File: src/rtl/alu_arbiter_pkg.sv
// Shared definitions for the ALU arbiter slice: FSM state encodings,
// requester ids and datapath widths. ALU op / src2 encodings belong to the
// decoder and are only carried through here as opaque fields.
package alu_arbiter_pkg;

  localparam int unsigned DATA_W = 32;
  localparam int unsigned OP_W   = 3;

  localparam logic [1:0] IDLE = 2'd0;
  localparam logic [1:0] EXEC = 2'd1;
  localparam logic [1:0] RESP = 2'd2;

  localparam logic REQ_ISSUE  = 1'b0;
  localparam logic REQ_BRANCH = 1'b1;

endpackage

File: src/rtl/alu_arbiter_pick.sv
// Combinational winner selection between the issue (0) and branch (1)
// requesters. On a tie the pointer names the winner; a lone valid always
// wins. The grant is one-hot and all-zero when nobody is requesting.
module alu_arbiter_pick
  import alu_arbiter_pkg::*;
(
  input  logic       i_valid0,
  input  logic       i_valid1,
  input  logic       i_ptr,
  output logic [1:0] o_grant,
  output logic       o_winner
);

  // Resolve the winner and build the one-hot grant
  always_comb begin
    o_winner = REQ_ISSUE;
    o_grant  = '0;
    if (i_valid0 && i_valid1) begin
      o_winner = i_ptr;
    end else if (i_valid1) begin
      o_winner = REQ_BRANCH;
    end
    if (i_valid0 || i_valid1) begin
      o_grant[o_winner] = 1'b1;
    end
  end

endmodule

File: src/rtl/alu_arbiter.sv
// Sequencer/arbiter sharing one combinational Executor ALU between the
// issue stage (requester 0) and the branch/address unit (requester 1).
// Flow per operation: IDLE (grant) -> EXEC (ALU evaluates) -> RESP (hold
// result until the owner accepts it).
// Build option: define ALU_ARBITER_RR_EN for round-robin tie breaking;
// otherwise requester 0 always wins a tie and no pointer register exists.
module alu_arbiter
  import alu_arbiter_pkg::*;
(
  input  logic              i_clk,
  input  logic              i_rst,
  input  logic              i_req0_valid,
  output logic              o_req0_ready,
  input  logic [DATA_W-1:0] i_req0_rs1,
  input  logic [DATA_W-1:0] i_req0_rs2,
  input  logic [DATA_W-1:0] i_req0_imm,
  input  logic              i_req0_src2,
  input  logic [OP_W-1:0]   i_req0_op,
  input  logic              i_req1_valid,
  output logic              o_req1_ready,
  input  logic [DATA_W-1:0] i_req1_rs1,
  input  logic [DATA_W-1:0] i_req1_rs2,
  input  logic [DATA_W-1:0] i_req1_imm,
  input  logic              i_req1_src2,
  input  logic [OP_W-1:0]   i_req1_op,
  output logic              o_rsp0_valid,
  input  logic              i_rsp0_ready,
  output logic              o_rsp1_valid,
  input  logic              i_rsp1_ready,
  output logic [DATA_W-1:0] o_rsp_res,
  output logic [DATA_W-1:0] o_alu_rs1,
  output logic [DATA_W-1:0] o_alu_rs2,
  output logic [DATA_W-1:0] o_alu_imm,
  output logic              o_alu_src2,
  output logic [OP_W-1:0]   o_alu_op,
  input  logic [DATA_W-1:0] i_alu_res
);

  logic [1:0]        r_state;
  logic              r_owner;
  logic [DATA_W-1:0] r_rsp_res;
  logic [DATA_W-1:0] r_alu_rs1;
  logic [DATA_W-1:0] r_alu_rs2;
  logic [DATA_W-1:0] r_alu_imm;
  logic              r_alu_src2;
  logic [OP_W-1:0]   r_alu_op;

  logic              w_ptr;
  logic [1:0]        w_grant;
  logic              w_winner;
  logic [1:0]        w_ready;
  logic              w_accept;
  logic              w_owner_rsp_ready;

`ifdef ALU_ARBITER_RR_EN
  logic r_ptr;

  // Tie-break pointer: after each accepted request, favour the loser
  always_ff @(posedge i_clk or posedge i_rst) begin
    if (i_rst) begin
      r_ptr <= REQ_ISSUE;
    end else if (w_accept) begin
      r_ptr <= ~w_winner;
    end
  end

  assign w_ptr = r_ptr;
`else
  assign w_ptr = REQ_ISSUE;
`endif

  alu_arbiter_pick u_pick (
    .i_valid0 (i_req0_valid),
    .i_valid1 (i_req1_valid),
    .i_ptr    (w_ptr),
    .o_grant  (w_grant),
    .o_winner (w_winner)
  );

  assign w_ready           = (r_state == IDLE) ? w_grant : 2'b00;
  assign w_accept          = |w_ready;
  assign w_owner_rsp_ready = (r_owner == REQ_BRANCH) ? i_rsp1_ready : i_rsp0_ready;

  // Sequence IDLE -> EXEC -> RESP and hold operands/result registers
  always_ff @(posedge i_clk or posedge i_rst) begin
    if (i_rst) begin
      r_state    <= IDLE;
      r_owner    <= REQ_ISSUE;
      r_rsp_res  <= '0;
      r_alu_rs1  <= '0;
      r_alu_rs2  <= '0;
      r_alu_imm  <= '0;
      r_alu_src2 <= 1'b0;
      r_alu_op   <= '0;
    end else begin
      case (r_state)
        IDLE: begin
          if (w_accept) begin
            r_state <= EXEC;
            r_owner <= w_winner;
            if (w_winner == REQ_BRANCH) begin
              r_alu_rs1  <= i_req1_rs1;
              r_alu_rs2  <= i_req1_rs2;
              r_alu_imm  <= i_req1_imm;
              r_alu_src2 <= i_req1_src2;
              r_alu_op   <= i_req1_op;
            end else begin
              r_alu_rs1  <= i_req0_rs1;
              r_alu_rs2  <= i_req0_rs2;
              r_alu_imm  <= i_req0_imm;
              r_alu_src2 <= i_req0_src2;
              r_alu_op   <= i_req0_op;
            end
          end
        end
        EXEC: begin
          r_rsp_res <= i_alu_res;
          r_state   <= RESP;
        end
        RESP: begin
          if (w_owner_rsp_ready) begin
            r_state <= IDLE;
          end
        end
        default: begin
          r_state <= IDLE;
        end
      endcase
    end
  end

  assign o_req0_ready = w_ready[0];
  assign o_req1_ready = w_ready[1];
  assign o_rsp0_valid = (r_state == RESP) && (r_owner == REQ_ISSUE);
  assign o_rsp1_valid = (r_state == RESP) && (r_owner == REQ_BRANCH);
  assign o_rsp_res    = r_rsp_res;
  assign o_alu_rs1    = r_alu_rs1;
  assign o_alu_rs2    = r_alu_rs2;
  assign o_alu_imm    = r_alu_imm;
  assign o_alu_src2   = r_alu_src2;
  assign o_alu_op     = r_alu_op;

endmodule

File: config.mk
export PLATFORM = ihp-sg13g2
export DESIGN_NAME = alu_arbiter
export DESIGN_NICKNAME = d
export VERILOG_FILES = /design/src/rtl/alu_arbiter_pkg.sv /design/src/rtl/alu_arbiter_pick.sv /design/src/rtl/alu_arbiter.sv
export SDC_FILE = /design/constraint.sdc
export NUM_CORES = 1
export LEC_CHECK = 0
export ABC_AREA = 1
export BUFFER_PORTS_ARGS = -buffer_cell sg13g2_buf_2
export CAP_MARGIN = 20
export CORE_ASPECT_RATIO = 0.6
export CORE_MARGIN = 30
export CORE_UTILIZATION = 49
export CTS_BUF_LIST = sg13g2_buf_8
export CTS_CLUSTER_SIZE = 5
export DETAILED_ROUTE_END_ITERATION = 10
export PLACE_DENSITY = 0.88
export SLEW_MARGIN = 20
export SYNTH_ARGS = -nofsm -noshare
export SYNTH_HDL_FRONTEND = slang
export SYNTH_SLANG_ARGS = --single-unit
File: constraint.sdc
create_clock -name i_clk -period 3.2 [get_ports i_clk]
set_input_delay 0.48 -clock i_clk [delete_from_list [all_inputs] [get_ports i_clk]]
set_output_delay 0.48 -clock i_clk [all_outputs]
set_load 0.01 [all_outputs]
==> flow_summary_export.csv, run 1 <==
group,metric,value,unit
status,status,"finished, violations left",
status,violations,"max-fanout violations",
power_and_ir_drop,p_leak,613,nW
synth,syn_inst,847,
final_layout,regArea,0.00661,mm^2
detailed_routing,first_pass_iters,5,
detailed_routing,drt_iter0_markers,496,
final_layout,multi_input_area,0.00523,mm^2
final_layout,area_growth,37.3,%
clocking,cts_root_buffer,"buf_8",
critical_path,crit_path_max_incr_delay,0.22,ns
final_layout,fill_cells,1198,
flow_run,maxCapViolCount,0,
critical_path,endpoint_kind,"flop",
die,core_area,0.0250,mm^2
clocking,clk_latency,0.31,ns
detailed_routing,ant_nets,0,
critical_path,cp.buffers_inverters,7,
sta,period_share,0.568,
die,core.rowCount,32,
hold_path,hold_path_class,"reg2reg",
die,fp.dieH,184,um
synth,ys_seq_elements,135,
global_route,grtUsageTotal,0.110,
die,initial_core_util,0.503,
detailed_routing,wirelength,42100,um
clocking,htree_levels,5,
synth,avgSynthCellArea,14.8,um^2
detailed_routing,via_per_inst,5.60,
detailed_routing,num_vias,7406,
critical_path,crit_slowest_cell,"buf_1",
global_route,antenna_found_initial,0,
sta,tns,0,ns
power_and_ir_drop,p_per_area,439,mW/mm^2
die,well_tap_count,0,
sta,finalHoldViolCount,0,
die,io_pins,374,
clocking,cts.sinks,135,
synth,seq_area_frac_synth,0.527,
sta,fin_crit,1.82,ns
clocking,cts_made_buffers,49,
die,die_w,267,um
critical_path,start_kind,"primary input",
power_and_ir_drop,peakVddDrop,0.00731,V
global_route,grt_max_degree,17,
global_route,grt_overflow,0,
critical_path,crit_arrival,1.99,ns
final_layout,design_area,0.0172,mm^2
global_route,grt_pass1_wl,60400,um
sta,setup_viol,0,
detailed_routing,wl_per_cell,31.8,um
clocking,cts_hold_buf,0,
final_layout,antenna_cells,0,
critical_path,crit_required,3.37,ns
critical_path,path_class,"in2reg",
synth,netlist_area,0.0126,mm^2
critical_path,crit_family,"buffers and inverters",
final_layout,drive_gt1_frac,0.320,
placement,placed_area,0.0160,mm^2
critical_path,path_max_fanout,8,
placement,gp_congestion,0.641,
clocking,post_cts_resized,0,
sta,drv_fanout,1,
sta,clock_skew,0.0110,ns
sta,relSlewSlack,0.874,
clocking,cts_tree,"built",
critical_path,crit_chain,"buf_2, buf_1, buf_1, buf_1, buf_1, buf_1, buf_1, nand3_1, nand2_1, nand2_1, nand2_1",
clocking,cts_setup_buffers,0,
placement,dp_hpwl,34600,um
global_route,grt_pass1_vias,7827,
synth,syn_nets,1085,
sta,worst_pin_slew,0.317,ns
die,dieArea,0.0491,mm^2
sta,timing.fmax,551,MHz
synth,ys_types,14,
detailed_routing,route.detailed.drc,0,
sta,rsz0062_at_grt,"no",
sta,slew_viol_final,0,
critical_path,critical_path.most_common_cell,"buf_1",
placement,io_buffers,373,
final_layout,final_nets,1556,
clocking,clk_pin_slew_worst_paths,0.02,ns
synth,yosys_warnings,1,
clocking,cts_buffer_depth,3,
-- worst paths after layout --
path                                                 from                         to  slack, ns  cells past startpoint
worst min-delay path            o_alu_rs1[19]$_DFFE_PP0P_  o_alu_rs1[19]$_DFFE_PP0P_       0.29                      2
max in group asynchronous                           i_rst   o_rsp_res[7]$_DFFE_PP0P_       1.73                      6
worst max register to register     r_state[0]$_DFFE_PP0P_  o_alu_rs1[22]$_DFFE_PP0P_       1.49                      9
worst max-delay path                         i_req1_valid  o_alu_rs1[10]$_DFFE_PP0P_       1.38                     11
worst min register to register  o_alu_rs1[19]$_DFFE_PP0P_  o_alu_rs1[19]$_DFFE_PP0P_       0.29                      2
min in group asynchronous                           i_rst  o_alu_imm[17]$_DFFE_PP0P_       0.61                      2
-- power breakdown --
part	switching (mW)	internal, mW	total, mW
sequential	0.295	3.41	3.71
clock	0.555	1.12	1.68
combinational	1.22	0.956	2.18
-- layer usage --
metal	part of all wire	global-route usage	wire length, um	vias up
Metal1	-	-	-	3730
Metal2	0.49	0.257	20800	3434
Metal3	0.47	0.188	19900	236
Metal4	0.032	0.00399	1330	6
Metal5	0.00095	0	40	-
-- flip-flops by register name (all words and copies together) (netlist names) --
name and count:
o_alu_imm 32, o_alu_op 3, o_alu_rs1 32, o_alu_rs2 32, o_alu_src2 1, o_rsp_res 32
r_owner 1, r_state 2
-- stage by stage --
stage                     instances  worst slack, ns  hold WS, ns   util  power (mW)
final                          1323             1.38        0.290  0.690        7.56
after global routing           1323             1.25        0.303  0.690        7.90
after CTS                      1323             1.44        0.292  0.690        7.58
after detailed placement       1267             1.16        0.283  0.643        5.87
after global placement         1267             1.23        0.281  0.643        5.78
after floorplan                 847            0.206        0.296      -        4.81
-- area by class of cell --
cell class / instances / area share
sequential: 135 / 0.384
multi-input combinational: 645 / 0.303
timing repair buffer: 480 / 0.241
clock buffer: 49 / 0.0671
inverter: 7 / 0.00232
clock inverter: 7 / 0.00221
-- kinds of logic (layout without fill, tap and decap cells) --
kind of cell	after synthesis	in the layout	share of synthesized area
mux	32	32	0.0462
compound gates	2	2	0.00144
buf+inv	67	543	0.0571
flops	135	135	0.527
simple gates	611	611	0.369
-- synthesized netlist by cell type, drive strengths merged --
master | number | area, um^2
buf | 60 | 677
nand2 | 502 | 3640
nor3 | 3 | 27.2
nor2 | 2 | 14.5
inv | 7 | 39.9
nand3 | 103 | 934
mux2 | 32 | 581
dfrbpq | 135 | 6610
o21ai | 2 | 18.1
nand2b | 1 | 9.07
-- worst reg2reg max path: stages (launching register included) --
cell	delay [ns]
dfrbpq_1	0.23
nor2_1	0.07
o21ai_1	0.07
buf_1	0.20
buf_1	0.22
buf_1	0.22
buf_1	0.21
buf_1	0.20
nand2_1	0.10
nand2_1	0.06
-- cell usage in the layout (no fill, tap or decap) --
cell type  count
nand2_1      502
buf_2        374
dfrbpq_1     135
buf_1        106
nand3_1      103
buf_8         49
mux2_1        32
inv_1         13
nor3_1         3
nor2_1         2
o21ai_1        2
inv_2          1
nand2b_1       1
Note: power is estimated with default switching activity, not from simulation.
==> run 2: changes to the inputs <==
ABC_AREA = 0   (was 1)
CORE_UTILIZATION = 43   (was 49)
PLACE_DENSITY = 0.83   (was 0.88)
clock period = 1.6 ns   (was 3.2 ns; I/O delays follow)
==> run 2 against run 1 <==
The flow still finishes with violations (max-fanout violations). Hold slack lost 0.16 ns. Register-to-register slack lost 1.1 ns. Critical endpoint is now o_alu_rs1[28]$_DFFE_PP0P_. Largest cell class unchanged. Core utilization shrank 8.2 points.
==> flow_summary_export.csv, run 2 <==
group,metric,value,unit
sta,fin_crit,1.26,ns
detailed_routing,ant_nets,0,
clocking,post_cts_resized,0,
detailed_routing,via_per_inst,5.57,
synth,yosys.area.top_type,"dfrbpq_1",
final_layout,regArea,0.00661,mm^2
clocking,cts.sinks,135,
detailed_routing,drt_iter0_markers,170,
detailed_routing,wirelength,34700,um
critical_path,crit_slowest_cell,"buf_1",
synth,seq_area_frac_synth,0.564,
hold_path,hold_path_depth,2,
synth,synthTopCellsByCount,"mux2_1, dfrbpq_1, buf_16, buf_8, buf_2",
sta,finalHoldViolCount,0,
final_layout,most-common-layout-cells,"buf_2, mux2_1, dfrbpq_1",
critical_path,path_class,"reg2reg",
clocking,cts_tree,"built",
synth,yosysMostFrequentCell,"mux2_1",
final_layout,design_area,0.0161,mm^2
detailed_routing,num_vias,4905,
power_and_ir_drop,p_switching,3.66,mW
global_route,antenna_found_initial,0,
detailed_routing,wl_per_cell,39.4,um
synth,ys_top_cells_by_area,"dfrbpq_1, mux2_1, buf_16, buf_8, buf_2",
sta,tns,0,ns
clocking,clk_latency,0.30,ns
sta,drv_fanout,1,
detailed_routing,first_pass_iters,4,
global_route,grtUsageTotal,0.0857,
power_and_ir_drop,clkPwrFrac,0.217,
final_layout,antenna_cells,0,
critical_path,crit_path_max_incr_delay,0.24,ns
power_and_ir_drop,comb_power_share,0.298,
global_route,grt_overflow,0,
die,initial_core_util,0.442,
global_route,grt_pass1_vias,5759,
placement,dp_hpwl,29200,um
sta,relSlewSlack,0.862,
critical_path,crit_arrival,1.43,ns
synth,netlist_area,0.0117,mm^2
die,fp.dieH,188,um
final_layout,final_nets,1113,
synth,yosys_warnings,1,
placement,placed_area,0.0149,mm^2
final_layout,fill_cells,1274,
die,core_area,0.0265,mm^2
synth,ys_seq_elements,135,
sta,setup_viol,0,
synth,syn_inst,410,
detailed_routing,route.detailed.drc,0,
global_route,grt_max_degree,17,
sta,timing.fmax,796,MHz
power_and_ir_drop,total_power,15.5,mW
sta,period_share,0.785,
power_and_ir_drop,peakVddDrop,0.0172,V
clocking,clk_pin_slew_worst_paths,0.03,ns
power_and_ir_drop,intPower,11.8,mW
power_and_ir_drop,p_seq_frac,0.486,
final_layout,drive_gt1_frac,0.505,
critical_path,crit_required,1.77,ns
clocking,cts_setup_buffers,0,
die,core.rowCount,33,
status,status,"finished, violations left",
clocking,cts_buffer_depth,3,
clocking,cts_root_buffer,"buf_8",
final_layout,multi_input_area,0.00435,mm^2
die,io_pins,374,
placement,io_buffers,373,
power_and_ir_drop,p_per_area,959,mW/mm^2
sta,rsz0062_at_grt,"no",
synth,ys_types,15,
hold_path,hold_path_class,"in2reg",
sta,worst_pin_slew,0.346,ns
critical_path,start_kind,"flop",
critical_path,path_max_fanout,8,
status,violations,"max-fanout violations",
synth,syn_nets,648,
critical_path,crit_chain,"nor2_2, nor2b_2, buf_8, buf_2, buf_1, mux2_1",
synth,avgSynthCellArea,28.6,um^2
synth,yosysTopAreaCellShare,0.564,
final_layout,area_growth,37.6,%
critical_path,r2r_cells,6,
placement,gp_congestion,0.655,
final_layout,final_common_cell,"buf_2",
clocking,cts_hold_buf,0,
synth,synth-main-ff-cell,"dfrbpq_1",
clocking,htree_levels,5,
power_and_ir_drop,p_leak,796,nW
global_route,grt_pass1_wl,47700,um
sta,slew_viol_final,0,
critical_path,endpoint_kind,"flop",
clocking,cts_made_buffers,49,
sta,clock_skew,0.00412,ns
flow_run,maxCapViolCount,0,
die,die_w,273,um
die,dieArea,0.0513,mm^2
die,well_tap_count,0,
power_and_ir_drop,p_sw_frac,0.236,
==> run 2: cell types whose count changed after synthesis, moves of 3 or more <==
cell,change
buf_1,-3
buf_16,+10
buf_2,-30
buf_4,-19
buf_8,+8
inv_1,-3
mux2_1,+201
nand2_1,-502
nand3_1,-103
nor3_1,-3
==> run 2: worst max-delay path, delay by kind of cell (launching register included) <==
kind / cells / cell delay [ns]
buffers and inverters: 3 / 0.49
DFF: 1 / 0.19
and+or+nand+nor: 2 / 0.25
muxes: 1 / 0.21
==> run 2: per-layer routing <==
metal,GRT usage,up-vias,routed length [um]
Metal5,0,-,0
Metal3,0.159,36,17700
Metal2,0.186,2339,16900
Metal4,0.000580,0,150
Metal1,-,2530,-
==> run 2: final cells by class <==
| type | instances | share of cell area |
|---|---|---|
| inverter | 3 | 0.00135 |
| multi-input combinational | 246 | 0.269 |
| timing repair buffer | 440 | 0.246 |
| sequential | 135 | 0.410 |
| clock buffer | 49 | 0.0716 |
| clock inverter | 7 | 0.00236 |
==> run 2: worst paths after layout <==
kind	from	end	slack [ns]
max	r_state[1]$_DFFE_PP0P_	o_alu_rs1[28]$_DFFE_PP0P_	0.34
min	i_alu_res[12]	o_rsp_res[12]$_DFFE_PP0P_	0.13
max reg2reg	r_state[1]$_DFFE_PP0P_	o_alu_rs1[28]$_DFFE_PP0P_	0.34
min reg2reg	o_rsp_res[13]$_DFFE_PP0P_	o_rsp_res[13]$_DFFE_PP0P_	0.31
max in group asynchronous	i_rst	o_alu_imm[12]$_DFFE_PP0P_	0.92
min in group asynchronous	i_rst	o_alu_imm[14]$_DFFE_PP0P_	0.17
==> run 2: kinds of logic (layout without fill, tap and decap cells) <==
logic type,after synthesis,after routing,synth area share
DFF,135,135,0.564
AOI/OAI and AO/OA,2,2,0.00155
and+or+nand+nor,11,11,0.00866
muxes,233,233,0.361
buffers and inverters,29,499,0.0653
==> run 2: power by group through the flow <==
stage               clock (mW)  sequential [mW]  combinational, mW
floorplan                    0             7.75               2.60
global placement             0             7.49               4.60
detailed placement           0             7.51               4.65
CTS                       3.38             7.53               4.67
global route              3.54             7.65               4.93
finish                    3.36             7.52               4.60
==> run 2: per-stage QoR <==
| step | util | instances | hold WS, ns | worst slack, ns |
|---|---|---|---|---|
| after floorplan | - | 410 | 0.290 | 0.565 |
| after global placement | 0.563 | 824 | 0.308 | 0.258 |
| after detailed placement | 0.563 | 824 | 0.309 | 0.240 |
| after CTS | 0.608 | 880 | 0.111 | 0.319 |
| after global routing | 0.608 | 880 | 0.113 | 0.259 |
| final | 0.608 | 880 | 0.133 | 0.344 |
